This run uses the IHP SG13G2 PDK with a modified .lib file. The gates' delay, capacitance and power values were changed, so the results differ from those of the original IHP SG13G2. The other PDK files (.lef, .gds, wire RC) are unchanged.

$ cat src/rtl/free_list_if.sv
// Rename-stage free list bus: allocation, release, retire and restore
// signals shared between the rename/retire logic and the free list.
interface free_list_if #(
  parameter int NUM_PREGS = 64,
  parameter int PR_W      = $clog2(NUM_PREGS),
  parameter int PTR_W     = PR_W + 1
);
  logic             alloc_req;
  logic             alloc_valid;
  logic [PR_W-1:0]  alloc_pr_idx;
  logic             retire_alloc;
  logic             free_enable;
  logic [PR_W-1:0]  free_pr_idx;
  logic             restore_enable;
  logic [PTR_W-1:0] free_count;
  logic             empty;
  logic             err;

  // Rename / retire side.
  modport master (
    output alloc_req, retire_alloc, free_enable, free_pr_idx, restore_enable,
    input  alloc_valid, alloc_pr_idx, free_count, empty, err
  );

  // Free list side.
  modport slave (
    input  alloc_req, retire_alloc, free_enable, free_pr_idx, restore_enable,
    output alloc_valid, alloc_pr_idx, free_count, empty, err
  );
endinterface

$ cat src/rtl/free_list.sv
// Physical register free list: circular FIFO of free preg indices with a
// speculative head (allocation), a retired head (commit boundary) and a tail
// (released pregs). A mispredict restore snaps the speculative head back to
// the retired head, returning all speculative allocations in one cycle.
module free_list #(
  parameter int NUM_PREGS = 64,
  parameter int PR_W      = $clog2(NUM_PREGS),
  parameter int PTR_W     = PR_W + 1
) (
  input logic        clk,
  input logic        reset,
  free_list_if.slave fl
);

  logic [PR_W-1:0]  buf_r [NUM_PREGS];
  logic [PTR_W-1:0] spec_head_r;
  logic [PTR_W-1:0] ret_head_r;
  logic [PTR_W-1:0] tail_r;
  logic             err_r;

  logic [PTR_W-1:0] count_s;
  logic             full_s;
  logic             alloc_fire_s;
  logic             push_req_s;
  logic             push_fire_s;
  logic             retire_bad_s;
  logic [PTR_W-1:0] ret_head_next_s;
  logic [PTR_W-1:0] spec_head_next_s;
  logic [PTR_W-1:0] tail_next_s;
  logic             err_next_s;

  // Occupancy seen by rename, and physical fullness measured from the retired
  // head so that speculatively allocated entries are never overwritten.
  assign count_s = tail_r - spec_head_r;
  assign full_s  = ((tail_r - ret_head_r) == PTR_W'(NUM_PREGS));

  // Zero-latency read at the speculative head.
  assign fl.alloc_valid  = (count_s != {PTR_W{1'b0}});
  assign fl.alloc_pr_idx = buf_r[spec_head_r[PR_W-1:0]];
  assign fl.free_count   = count_s;
  assign fl.empty        = (count_s == {PTR_W{1'b0}});
  assign fl.err          = err_r;

  // Next-pointer and error computation; restore beats a same-cycle allocate
  // but still lands on the retired head including a same-cycle retire.
  always_comb begin
    alloc_fire_s     = 1'b0;
    push_req_s       = 1'b0;
    push_fire_s      = 1'b0;
    retire_bad_s     = 1'b0;
    ret_head_next_s  = ret_head_r;
    spec_head_next_s = spec_head_r;
    tail_next_s      = tail_r;
    err_next_s       = err_r;

    push_req_s  = fl.free_enable && (fl.free_pr_idx != {PR_W{1'b0}});
    push_fire_s = push_req_s && !full_s;

    if (push_fire_s) begin
      tail_next_s = tail_r + {{(PTR_W-1){1'b0}}, 1'b1};
    end else begin
      tail_next_s = tail_r;
    end

    if (fl.retire_alloc) begin
      if (ret_head_r == spec_head_r) begin
        retire_bad_s    = 1'b1;
        ret_head_next_s = ret_head_r;
      end else begin
        retire_bad_s    = 1'b0;
        ret_head_next_s = ret_head_r + {{(PTR_W-1){1'b0}}, 1'b1};
      end
    end else begin
      retire_bad_s    = 1'b0;
      ret_head_next_s = ret_head_r;
    end

    if (fl.restore_enable) begin
      alloc_fire_s     = 1'b0;
      spec_head_next_s = ret_head_next_s;
    end else if (fl.alloc_req && fl.alloc_valid) begin
      alloc_fire_s     = 1'b1;
      spec_head_next_s = spec_head_r + {{(PTR_W-1){1'b0}}, 1'b1};
    end else begin
      alloc_fire_s     = 1'b0;
      spec_head_next_s = spec_head_r;
    end

    if ((push_req_s && full_s) || retire_bad_s) begin
      err_next_s = 1'b1;
    end else begin
      err_next_s = err_r;
    end
  end

  // State update; reset reloads pregs 1..NUM_PREGS-1 and drops any request.
  always_ff @(posedge clk) begin
    if (reset) begin
      for (int i = 0; i < NUM_PREGS; i++) begin
        buf_r[i] <= (i < NUM_PREGS - 1) ? PR_W'(i + 1) : {PR_W{1'b0}};
      end
      spec_head_r <= {PTR_W{1'b0}};
      ret_head_r  <= {PTR_W{1'b0}};
      tail_r      <= PTR_W'(NUM_PREGS - 1);
      err_r       <= 1'b0;
    end else begin
      if (push_fire_s) begin
        buf_r[tail_r[PR_W-1:0]] <= fl.free_pr_idx;
      end
      spec_head_r <= spec_head_next_s;
      ret_head_r  <= ret_head_next_s;
      tail_r      <= tail_next_s;
      err_r       <= err_next_s;
    end
  end

`ifdef DEBUG_PRINT
  // Pointer trace once per cycle on the inactive clock edge.
  always @(negedge clk) begin
    $display("free_list: spec_head=%0d ret_head=%0d tail=%0d free_count=%0d",
             spec_head_r, ret_head_r, tail_r, count_s);
  end
`endif

endmodule

$ cat src/flat_wrapper.sv
// flat-port wrapper written by rule: the top's interface ports become plain ports
module free_list_flat 
#(
  parameter int NUM_PREGS = 64,
  parameter int PR_W      = $clog2(NUM_PREGS),
  parameter int PTR_W     = PR_W + 1
)
  (clk, reset, fl_alloc_req, fl_retire_alloc, fl_free_enable, fl_free_pr_idx, fl_restore_enable, fl_alloc_valid, fl_alloc_pr_idx, fl_free_count, fl_empty, fl_err);
  free_list_if #(.NUM_PREGS(NUM_PREGS), .PR_W(PR_W), .PTR_W(PTR_W)) fl_i ();
  input logic clk;
  input logic reset;
  input wire logic [$bits(fl_i.alloc_req)-1:0] fl_alloc_req;
  input wire logic [$bits(fl_i.retire_alloc)-1:0] fl_retire_alloc;
  input wire logic [$bits(fl_i.free_enable)-1:0] fl_free_enable;
  input wire logic [$bits(fl_i.free_pr_idx)-1:0] fl_free_pr_idx;
  input wire logic [$bits(fl_i.restore_enable)-1:0] fl_restore_enable;
  output wire logic [$bits(fl_i.alloc_valid)-1:0] fl_alloc_valid;
  output wire logic [$bits(fl_i.alloc_pr_idx)-1:0] fl_alloc_pr_idx;
  output wire logic [$bits(fl_i.free_count)-1:0] fl_free_count;
  output wire logic [$bits(fl_i.empty)-1:0] fl_empty;
  output wire logic [$bits(fl_i.err)-1:0] fl_err;
  assign fl_i.alloc_req = fl_alloc_req;
  assign fl_i.retire_alloc = fl_retire_alloc;
  assign fl_i.free_enable = fl_free_enable;
  assign fl_i.free_pr_idx = fl_free_pr_idx;
  assign fl_i.restore_enable = fl_restore_enable;
  assign fl_alloc_valid = fl_i.alloc_valid;
  assign fl_alloc_pr_idx = fl_i.alloc_pr_idx;
  assign fl_free_count = fl_i.free_count;
  assign fl_empty = fl_i.empty;
  assign fl_err = fl_i.err;
  free_list #(.NUM_PREGS(NUM_PREGS), .PR_W(PR_W), .PTR_W(PTR_W)) u_core (.clk(clk), .reset(reset), .fl(fl_i));
endmodule
$ cat config.mk
export PLATFORM = ihp-sg13g2
export DESIGN_NAME = free_list_flat
export DESIGN_NICKNAME = d
export VERILOG_FILES = /design/src/rtl/free_list_if.sv /design/src/rtl/free_list.sv /design/src/flat_wrapper.sv
export SDC_FILE = /design/constraint.sdc
export NUM_CORES = 1
export LEC_CHECK = 0
export BUFFER_PORTS_ARGS = -buffer_cell sg13g2_buf_2
export CAP_MARGIN = 30
export CORE_UTILIZATION = 25
export CTS_CLUSTER_DIAMETER = 100
export DETAILED_ROUTE_END_ITERATION = 16
export GPL_TIMING_DRIVEN = 0
export HOLD_SLACK_MARGIN = 0.05
export LIB_FILES = /design/modified/sg13g2_stdcell_typ_1p20V_25C.lib
export PLACE_DENSITY = 0.38
export SETUP_SLACK_MARGIN = 0.15
export SLEW_MARGIN = 10
export SYNTH_ARGS = -nofsm -noshare
export SYNTH_HDL_FRONTEND = slang
export SYNTH_SLANG_ARGS = --single-unit
export TNS_END_PERCENT = 1
$ cat constraint.sdc
create_clock -name clk -period 2.4 [get_ports clk]
set_input_delay 0.12 -clock clk [delete_from_list [all_inputs] [get_ports clk]]
set_output_delay 0.12 -clock clk [all_outputs]
set_load 0.1 [all_outputs]
$ cat ihp-sg13g2_excerpts/config.mk
# From ihp-sg13g2/config.mk (excerpt)
# A value set with ?= is a default, which the design's own settings replace.
export DONT_USE_CELLS += \
sg13g2_lgcp_1 \
sg13g2_sighold \
sg13g2_slgcp_1 \
sg13g2_dfrbp_2
export MIN_ROUTING_LAYER    ?= Metal2
export MAX_ROUTING_LAYER    ?= Metal5
$ cat ihp-sg13g2_excerpts/tech.lef
# From ihp-sg13g2/lef/sg13g2_tech.lef (excerpt)
LAYER Metal1
  TYPE ROUTING ;
  DIRECTION HORIZONTAL ;
  PITCH 0.42 ;
  WIDTH 0.16 ;
END Metal1
LAYER Metal2
  TYPE ROUTING ;
  DIRECTION VERTICAL ;
  PITCH 0.48 ;
  WIDTH 0.20 ;
END Metal2
LAYER Metal3
  TYPE ROUTING ;
  DIRECTION HORIZONTAL ;
  PITCH 0.42 ;
  WIDTH 0.20 ;
END Metal3
LAYER Metal4
  TYPE ROUTING ;
  DIRECTION VERTICAL ;
  PITCH 0.48 ;
  WIDTH 0.20 ;
END Metal4
LAYER Metal5
  TYPE ROUTING ;
  DIRECTION HORIZONTAL ;
  PITCH 0.42 ;
  WIDTH 0.20 ;
END Metal5
# From ihp-sg13g2/lef/sg13g2_stdcell.lef (excerpt)
SITE CoreSite
  CLASS CORE ;
  SIZE 0.48 BY 3.78 ;
END CoreSite
$ cat ihp-sg13g2_excerpts/setRC.tcl
# From ihp-sg13g2/setRC.tcl (excerpt)
# kohm/um and pF/um, for estimates until the routed wires are extracted.
set_layer_rc -layer Metal2 -resistance 2.53519E-03 -capacitance 1.69121E-04
set_layer_rc -layer Metal3 -resistance 1.54329E-03 -capacitance 1.82832E-04
set_layer_rc -layer Metal4 -resistance 6.31424E-04 -capacitance 1.66454E-04
set_layer_rc -layer Metal5 -resistance 6.84051E-04 -capacitance 8.57431E-05
set_wire_rc -signal -resistance 2.07259E-03 -capacitance 1.73072E-04
set_wire_rc -clock -resistance 2.48603E-03 -capacitance 1.44812E-04
$ cat ihp-sg13g2_excerpts/modified/cells.lib
/* Modified .lib (not the original IHP SG13G2 values) */
/* Excerpt of the modified library that the flow read. Cells: for some kinds of gate, the type with
   the most total area after synthesis. It also covers part of the worst setup path after synthesis.
   Some of that path's arcs have their delay table, with only the index points near the path's slews
   and loads. Where several tables fit an arc's edges, the slowest sets its delay; tables that set
   no delay on this path are left out. Further tables are examples, with their first few index
   points only. Other cells, attributes and tables are omitted. */
/* /design/modified/sg13g2_stdcell_typ_1p20V_25C.lib (modified) */
library (sg13g2_stdcell_typ_1p20V_25C) {
  delay_model : table_lookup;
  capacitive_load_unit (1,pf);
  leakage_power_unit : "1pW";
  time_unit : "1ns";
  voltage_unit : "1V";
  nom_voltage : 1.2;
  power_lut_template (POWER_7x7ds1) {
    variable_1 : input_transition_time;
    variable_2 : total_output_net_capacitance;
  }
  lu_table_template (TIMING_DELAY_7x7ds1) {
    variable_1 : input_net_transition;
    variable_2 : total_output_net_capacitance;
  }
  power_lut_template (passive_POWER_7x1ds1) {
    variable_1 : input_transition_time;
  }
  cell (sg13g2_a21oi_1) {
    area : 9.072;
    cell_leakage_power : 56.0937;
    pin (Y) {
      direction : "output";
      function : "!((A1*A2)+B1)";
      timing () {
        related_pin : "B1";
        timing_sense : negative_unate;
        timing_type : combinational;
        when : "(A1 * !A2)";
        cell_fall (TIMING_DELAY_7x7ds1) {
          index_1 ("0.0186, 0.0966, 0.174");
          index_2 ("0.001, 0.0234");
          values ( \
            "0.0222611, 0.0743531", \
            "0.0440485, 0.120523", \
            "0.0556424, 0.155019" \
          );
        }
      }
    }
    pin (A1) {
      direction : "input";
      capacitance : 0.00346601;
    }
    pin (A2) {
      direction : "input";
      capacitance : 0.00350691;
    }
    pin (B1) {
      direction : "input";
      capacitance : 0.00331003;
    }
  }
  cell (sg13g2_and4_1) {
    area : 14.5152;
    cell_leakage_power : 74.4354;
    pin (X) {
      direction : "output";
      function : "(A*B*C*D)";
      timing () {
        related_pin : "A";
        timing_sense : positive_unate;
        timing_type : combinational;
        cell_rise (TIMING_DELAY_7x7ds1) {
          index_1 ("0.0186, 0.0966, 0.174");
          index_2 ("0.001, 0.0234");
          values ( \
            "0.137677, 0.237946", \
            "0.174071, 0.27517", \
            "0.203794, 0.306003" \
          );
        }
      }
    }
    pin (A) {
      direction : "input";
      capacitance : 0.00239347;
    }
    pin (B) {
      direction : "input";
      capacitance : 0.00252075;
    }
    pin (C) {
      direction : "input";
      capacitance : 0.0025161;
    }
    pin (D) {
      direction : "input";
      capacitance : 0.00252414;
    }
  }
  cell (sg13g2_buf_1) {
    area : 7.2576;
    pin (X) {
      direction : "output";
      function : "A";
      timing () {
        related_pin : "A";
        timing_sense : positive_unate;
        timing_type : combinational;
        cell_rise (TIMING_DELAY_7x7ds1) {
          index_1 ("0.0186, 0.0966");
          index_2 ("0.001, 0.0234, 0.039, 0.0648, 0.108");
          values ( \
            "0.0467188, 0.108396, 0.149358, 0.21697, 0.329911", \
            "0.0779958, 0.140274, 0.181302, 0.248809, 0.361923" \
          );
        }
      }
    }
    pin (A) {
      direction : "input";
      capacitance : 0.00190125;
    }
  }
  cell (sg13g2_buf_8) {
    area : 23.5872;
    cell_leakage_power : 284.003;
    pin (X) {
      direction : "output";
      function : "A";
    }
    pin (A) {
      direction : "input";
      capacitance : 0.00719526;
    }
  }
  cell (sg13g2_dfrbpq_1) {
    area : 48.9888;
    cell_leakage_power : 188.891;
    pin (Q) {
      direction : "output";
      function : "IQ";
      timing () {
        related_pin : "CLK";
        timing_sense : non_unate;
        timing_type : rising_edge;
        cell_rise (TIMING_DELAY_7x7ds1) {
          index_1 ("0.0186, 0.0966, 0.174");
          index_2 ("0.001, 0.0234, 0.039");
          values ( \
            "0.179759, 0.254789, 0.304603", \
            "0.222965, 0.298657, 0.348604", \
            "0.252485, 0.328037, 0.377972" \
          );
        }
      }
    }
    pin (CLK) {
      direction : "input";
      capacitance : 0.00326822;
      internal_power () {
        rise_power (passive_POWER_7x1ds1) {
          index_1 ("0.0186, 0.0966");
          values ( \
            "0.00684902, 0.00660951" \
          );
        }
      }
    }
    pin (D) {
      direction : "input";
      capacitance : 0.00167515;
    }
    pin (RESET_B) {
      direction : "input";
      capacitance : 0.00600226;
    }
    ff (IQ,IQN) {
      clear : "RESET_B'";
      clocked_on : "CLK";
      next_state : "D";
    }
  }
  cell (sg13g2_inv_1) {
    area : 5.4432;
    cell_leakage_power : 25.2013;
    pin (Y) {
      direction : "output";
      function : "!(A)";
      timing () {
        related_pin : "A";
        timing_sense : negative_unate;
        timing_type : combinational;
        cell_rise (TIMING_DELAY_7x7ds1) {
          index_1 ("0.0186, 0.0966, 0.174");
          index_2 ("0.001, 0.0234, 0.039");
          values ( \
            "0.020976, 0.0865948, 0.1307", \
            "0.0406301, 0.129927, 0.175789", \
            "0.0504485, 0.164251, 0.215462" \
          );
        }
      }
    }
    pin (A) {
      direction : "input";
      capacitance : 0.00286745;
    }
  }
  cell (sg13g2_mux4_1) {
    area : 38.1024;
    cell_leakage_power : 260.386;
    pin (X) {
      direction : "output";
      function : "(A0*(!S0*!S1))+(A1*(S0*!S1))+(A2*(!S0*S1))+(A3*(S0*S1))";
      timing () {
        related_pin : "S1";
        timing_sense : positive_unate;
        timing_type : combinational;
        when : "(!A1 * A3 * S0)";
        cell_rise (TIMING_DELAY_7x7ds1) {
          index_1 ("0.0966, 0.174, 0.3294, 0.6408");
          index_2 ("0.001, 0.0234");
          values ( \
            "0.0691782, 0.122808", \
            "0.0828917, 0.137296", \
            "0.101791, 0.158421", \
            "0.127888, 0.189882" \
          );
        }
      }
      internal_power () {
        related_pin : "S1";
        rise_power (POWER_7x7ds1) {
          index_1 ("0.0186, 0.0966, 0.174");
          index_2 ("0.001, 0.0234");
          values ( \
            "0.00669282, 0.0069621", \
            "0.00695688, 0.00728304", \
            "0.00720164, 0.00744833" \
          );
        }
      }
    }
    pin (A0) {
      direction : "input";
      capacitance : 0.00306064;
    }
    pin (A1) {
      direction : "input";
      capacitance : 0.00303571;
    }
    pin (A2) {
      direction : "input";
      capacitance : 0.00305916;
    }
    pin (A3) {
      direction : "input";
      capacitance : 0.00312709;
    }
    pin (S0) {
      direction : "input";
      capacitance : 0.00907366;
    }
    pin (S1) {
      direction : "input";
      capacitance : 0.00551985;
    }
  }
  cell (sg13g2_nand2_1) {
    area : 7.2576;
    cell_leakage_power : 51.9972;
    pin (Y) {
      direction : "output";
      function : "!(A*B)";
      timing () {
        related_pin : "A";
        timing_sense : negative_unate;
        timing_type : combinational;
        cell_rise (TIMING_DELAY_7x7ds1) {
          index_1 ("0.0186, 0.0966, 0.174");
          index_2 ("0.001, 0.0234, 0.039");
          values ( \
            "0.020219, 0.0773057, 0.115785", \
            "0.038898, 0.115267, 0.155119", \
            "0.0482196, 0.145344, 0.189956" \
          );
        }
      }
      internal_power () {
        related_pin : "B";
        rise_power (POWER_7x7ds1) {
          index_1 ("0.0186, 0.0966");
          index_2 ("0.001, 0.0234, 0.039");
          values ( \
            "0.00203324, 0.00218702, 0.0021613", \
            "0.00187423, 0.00204513, 0.00205055" \
          );
        }
      }
    }
    pin (A) {
      direction : "input";
      capacitance : 0.00251076;
    }
    pin (B) {
      direction : "input";
      capacitance : 0.00259096;
    }
  }
  cell (sg13g2_nor2b_1) {
    area : 9.072;
    pin (Y) {
      direction : "output";
      function : "!(A+!B_N)";
      timing () {
        related_pin : "B_N";
        timing_sense : positive_unate;
        timing_type : combinational;
        cell_rise (TIMING_DELAY_7x7ds1) {
          index_1 ("0.0186, 0.0966");
          index_2 ("0.001, 0.0234");
          values ( \
            "0.0488856, 0.138175", \
            "0.0716917, 0.16115" \
          );
        }
      }
    }
    pin (A) {
      direction : "input";
      capacitance : 0.00339124;
    }
    pin (B_N) {
      direction : "input";
      capacitance : 0.00262848;
    }
  }
  cell (sg13g2_nor3_1) {
    area : 9.072;
    cell_leakage_power : 38.9845;
    pin (Y) {
      direction : "output";
      function : "!(A+B+C)";
    }
    pin (A) {
      direction : "input";
      capacitance : 0.00349274;
    }
    pin (B) {
      direction : "input";
      capacitance : 0.00350582;
    }
    pin (C) {
      direction : "input";
      capacitance : 0.00336256;
    }
  }
  cell (sg13g2_o21ai_1) {
    area : 9.072;
    cell_leakage_power : 82.316;
    pin (Y) {
      direction : "output";
      function : "!((A1+A2)*B1)";
      timing () {
        related_pin : "A2";
        timing_sense : negative_unate;
        timing_type : combinational;
        cell_rise (TIMING_DELAY_7x7ds1) {
          index_1 ("0.0186, 0.0966");
          index_2 ("0.039, 0.0648, 0.108");
          values ( \
            "0.35611, 0.551219, 0.876979", \
            "0.395688, 0.590927, 0.917437" \
          );
        }
      }
    }
    pin (A1) {
      direction : "input";
      capacitance : 0.0028321;
    }
    pin (A2) {
      direction : "input";
      capacitance : 0.0028061;
    }
    pin (B1) {
      direction : "input";
      capacitance : 0.00269609;
    }
  }
  cell (sg13g2_or2_1) {
    area : 9.072;
    cell_leakage_power : 58.5964;
    pin (X) {
      direction : "output";
      function : "(A+B)";
      timing () {
        related_pin : "A";
        timing_sense : positive_unate;
        timing_type : combinational;
        cell_rise (TIMING_DELAY_7x7ds1) {
          index_1 ("0.0186, 0.0966, 0.174");
          index_2 ("0.001, 0.0234, 0.039");
          values ( \
            "0.05073, 0.110107, 0.149197", \
            "0.0841774, 0.144025, 0.183163", \
            "0.105747, 0.166378, 0.205478" \
          );
        }
      }
    }
    pin (A) {
      direction : "input";
      capacitance : 0.00222187;
    }
    pin (B) {
      direction : "input";
      capacitance : 0.00206741;
    }
  }
  cell (sg13g2_tiehi) {
    area : 7.2576;
    cell_leakage_power : 38.9043;
    pin (L_HI) {
      direction : "output";
      function : "1";
    }
  }
  cell (sg13g2_xor2_1) {
    area : 14.5152;
    cell_leakage_power : 138.613;
    pin (X) {
      direction : "output";
      function : "(A^B)";
      timing () {
        related_pin : "A";
        timing_sense : non_unate;
        timing_type : combinational;
        cell_rise (TIMING_DELAY_7x7ds1) {
          index_1 ("0.0186, 0.0966");
          index_2 ("0.001, 0.0234");
          values ( \
            "0.0411083, 0.133467", \
            "0.0611377, 0.156637" \
          );
        }
      }
    }
    pin (A) {
      direction : "input";
      capacitance : 0.00591763;
    }
    pin (B) {
      direction : "input";
      capacitance : 0.00528968;
    }
  }
}
# results with the modified .lib
The excerpt's cells in the synthesized netlist

Cells by type:

| library cell                  | count | area of all instances (µm²) |
|---|---|---|
| dfrbpq_1                      | 412   | 20,183.4 |
| mux4_1                        | 125   | 4,762.8 |
| nand2_1                       | 399   | 2,895.8 |
| nor3_1                        | 207   | 1,877.9 |
| o21ai_1                       | 207   | 1,877.9 |
| a21oi_1                       | 194   | 1,760.0 |
| buf_8                         | 62    | 1,462.4 |
| buf_1                         | 89    | 645.9 |
| xor2_1                        | 23    | 333.8 |
| inv_1                         | 19    | 103.4 |
| nor2b_1                       | 8     | 72.6 |
| or2_1                         | 8     | 72.6 |
| and4_1                        | 3     | 43.5 |
| tiehi                         | 1     | 7.3 |
| types not in the excerpt (25) | 265   | 2,993.7 |
| total                         | 2,022 | 39,093.0 |

Slew, load and delay along the worst setup path after synthesis

OpenSTA, ideal clock, no wires.

Kind: reg-to-output
Clock arrival at the launching flip-flop: 0.0000 ns

Arcs:

| library cell | arc      | edge in and out | input slew (ns) | fanout | load (pF) | cell delay (ns) | output arrival (ns) |
|---|---|---|---|---|---|---|---|
| dfrbpq_1     | CLK -> Q | rise -> rise    | 0.0000          | 1      | 0.0019    | 0.1726          | 0.1726 |
| buf_1        | A -> X   | rise -> rise    | 0.0238          | 3      | 0.0147    | 0.0865          | 0.2590 |
| buf_1        | A -> X   | rise -> rise    | 0.0650          | 10     | 0.0820    | 0.2808          | 0.5398 |
| mux4_1       | S1 -> X  | rise -> rise    | 0.3197          | 1      | 0.0027    | 0.1048          | 0.6446 |
| nor2b_1      | B_N -> Y | rise -> rise    | 0.0278          | 1      | 0.0034    | 0.0611          | 0.7058 |
| a21oi_1      | B1 -> Y  | rise -> fall    | 0.0492          | 1      | 0.0026    | 0.0353          | 0.7411 |
| o21ai_1      | A2 -> Y  | fall -> rise    | 0.0798          | 1      | 0.1000    | 0.8483          | 1.5894 |

Arrival: 1.5894 ns
Required time: 2.2800 ns
Path slack: 0.6906 ns

# results with the modified .lib
==> flow_metrics.py <==
metrics = {
    "run_status": {
        "status": "finished, final reports clean",
    },
    "clock_tree": {
        "cts_sinks": 412,
        "cts_buffers": 63,
        "h-tree-depth": 3,
        "cts.clk_slew.worst_paths_ns": 0.02,
        "cts_root_buffer": "buf_16",
        "cts_tree": "done",
        "clockBufferDepth": 3,
        "clock_latency_ns": 0.27,
    },
    "pwr": {
        "pwr_density_cell_mw_per_mm2": 289,
        "power.leakage_nw": 4560,
        "ir_drop_v": 0.00796,
        "power_mw": 13.6,
    },
    "layout": {
        "fillers": 10300,
        "multi_input_area_mm2": 0.0157,
        "nNetsFinal": 2714,
        "utilization_pct": 30.2,
        "final_cell_mix": "dfrbpq_1 (412), tiehi (412), nand2_1 (399)",
        "seq_area_mm2": 0.0202,
        "antenna_cells": 0,
        "area_growth_pct": 20.2,
        "final_cells": 2708,
        "finalInstanceArea_mm2": 0.0470,
        "drive_gt1_share_pct": 12.9,
    },
    "synth": {
        "yosys_warnings": 1,
        "ys_seq_area_share_pct": 51.6,
        "syn_inst": 2022,
        "synth-simple-area-share_pct": 16.8,
        "synthMuxAreaShare_pct": 12.3,
        "yosysUniqueCellTypes": 39,
        "avgSynthCellArea_um2": 19.3,
        "synth_seq_cells": 412,
        "synth-compound-area-share_pct": 9.73,
        "synthXorXnorAreaFrac_pct": 1.34,
        "yosysTopAreaCell": "dfrbpq_1",
        "synth_comb_area_leader": "simple AND/OR/NAND/NOR gates",
        "netlist.area_leader.share_pct": 51.6,
        "synth-main-ff-cell": "dfrbpq_1",
        "synth_area_mm2": 0.0391,
        "ys_top_cells_by_area": "dfrbpq_1 (52%), mux4_1 (12%), nand2_1 (7.4%)",
    },
    "setup_path": {
        "crit_required_ns": 2.28,
        "reg2reg_depth": 13,
        "cp_cell_sequence": "buf_1 -> buf_2 -> buf_2 -> buf_1 -> buf_4 -> mux4_1 -> mux4_1 -> buf_4",
        "timing.rr.end": "u_core.buf_r[52][3]$_SDFFCE_PN0P_",
        "worstSetupStartpointType": "flip-flop",
        "critical_path_depth": 8,
        "endpoint_kind": "primary output",
        "cp_slowest_cell": "buf_2",
        "critPathMaxFanout": 8,
        "crit_buf_inv": 6,
        "critPathKind": "flip-flop to primary output",
        "slowest_delay_ns": 0.25,
        "r2r_slack_ns": 0.40,
        "cpLargestDelayFamily": "buffers and inverters",
        "arrival_ns": 2.04,
        "r2r_start": "u_core.tail_r[2]$_SDFFE_PP1P_",
    },
    "sta": {
        "slew_headroom_pct": 83.5,
        "rsz0062_at_grt": "true",
        "worst_pin_slew_ns": 0.414,
        "finalSetupViolations": 0,
        "maxSlewViolCount": 0,
        "drv_fanout": 0,
        "finalClockSkew_ns": 0.0128,
        "fin_crit_ns": 2.16,
        "max_freq_mhz": 464,
        "fin_setup_tns_ns": 0,
        "finalHoldViolCount": 0,
        "post-route-period-util_pct": 89.8,
    },
    "placed_design": {
        "numPortBuffers": 18,
        "place_area_mm2": 0.0435,
        "dpl.hpwl_mm": 92.4,
        "gp_congestion": 0.458,
        "dp_cells": 2630,
    },
    "die": {
        "die_x_um": 430,
        "core_area_mm2": 0.155,
        "die_area_mm2": 0.185,
        "ioPinCount": 28,
        "rows": 104,
        "taps": 0,
        "die_y_um": 430,
        "initial_core_util_pct": 25.2,
    },
    "detailed_routing": {
        "wl_mm": 116,
        "routed-via-count": 16600,
        "wire_per_inst_um": 42.7,
        "postRouteAntennaNets": 0,
        "dr.pass1.iters": 5,
        "drtIter0Drc": 825,
        "drc_errors": 0,
        "viasPerCell": 6.12,
    },
    "min_path": {
        "min_to": "u_core.spec_head_r[0]$_SDFFE_PP0P_",
        "hold_start": "fl_alloc_req",
        "hp-class": "primary input to flip-flop",
        "worstHoldPathCells": 3,
    },
    "global_routing": {
        "track_usage_pct": 8.04,
        "grt_max_degree": 9,
        "overflow": 0,
        "grt_pass1_wl_mm": 159,
        "grt_pass1_vias": 17300,
        "antenna_found_initial": 1,
    },
    "job": {
        "cap_violations": 0,
    },
}
[where the power goes]
part	total, mW	internal [mW]	switching [mW]
clock network	6.18	3.87	2.31
logic	1.83	0.636	1.20
registers	5.58	5.55	0.0289
[cells in the mapped netlist (all sizes together) (4+ instances only)]
cell / count
nand2b: 13
or2: 8
buf: 233
nor2: 86
nand3b: 5
nand2: 407
mux4: 125
o21ai: 207
dfrbpq: 412
nor2b: 8
nor3: 208
inv: 22
nor4: 6
nand3: 12
a21oi: 201
or4: 4
xnor2: 13
nand4: 12
xor2: 23
[tightest hold or removal path, delay by kind of cell]
kind | cells | cell delay [ns]
buffers and inverters | 1 | 0.06
and+or+nand+nor | 2 | 0.13
[final cells by class]
type	instances	area share [%]
plain buffers	233	6.65
inverters	22	0.267
repair buffers	204	3.80
flip-flops and latches	412	43.0
multi-input cells	1354	33.4
clock buffers	69	6.49
clock inverters	2	0.0772
tie cells	412	6.37
[registers in the layout (all words and copies together) (netlist names), named ones only]
name / flops
u_core.buf_r: 384
u_core.ret_head_r: 7
u_core.spec_head_r: 7
u_core.tail_r: 7
u_core.fl.err: 1
[cells by family after synthesis]
logic type / count (synthesis)
muxes: 127
other: 1
and+or+nand+nor: 778
xor gates and xnor gates: 36
buffers and inverters: 255
DFF: 412
AOI/OAI and AO/OA: 413
[metrics by stage]
stage,setup slack (ns),hold slack [ns]
2_1_floorplan,0.691,0.284
3_3_place_gp,0.219,0.314
3_5_place_dp,-0.377,0.317
4_1_cts,0.151,0.0698
5_1_grt,0.133,0.0870
6_report,0.244,0.107
[timing repair]
item	CTS	global route
setup buffers	0	1
endpoints found under the hold margin	12	0
endpoints found under the setup margin	6	8
hold buffers	6	0
resized for setup	52	6
pin swaps	0	1
[per-layer routing]
layer	global-route usage (%)	vias up	wire, um
Metal1	-	8475	-
Metal3	13.4	239	53200
Metal5	0.0184	-	73
Metal4	0.180	2	2370
Metal2	19.0	7859	59900
[how the worst max path moves through the flow]
stage	from	end
final	flip-flop	fl_alloc_pr_idx[4]
after global routing	flip-flop	fl_alloc_pr_idx[3]
after CTS	flip-flop	fl_alloc_pr_idx[3]
after detailed placement	flip-flop	fl_alloc_pr_idx[3]
after global placement	flip-flop	fl_alloc_pr_idx[0]
after floorplan	flip-flop	fl_alloc_pr_idx[2]
Note: power is estimated with default switching activity, not from simulation.
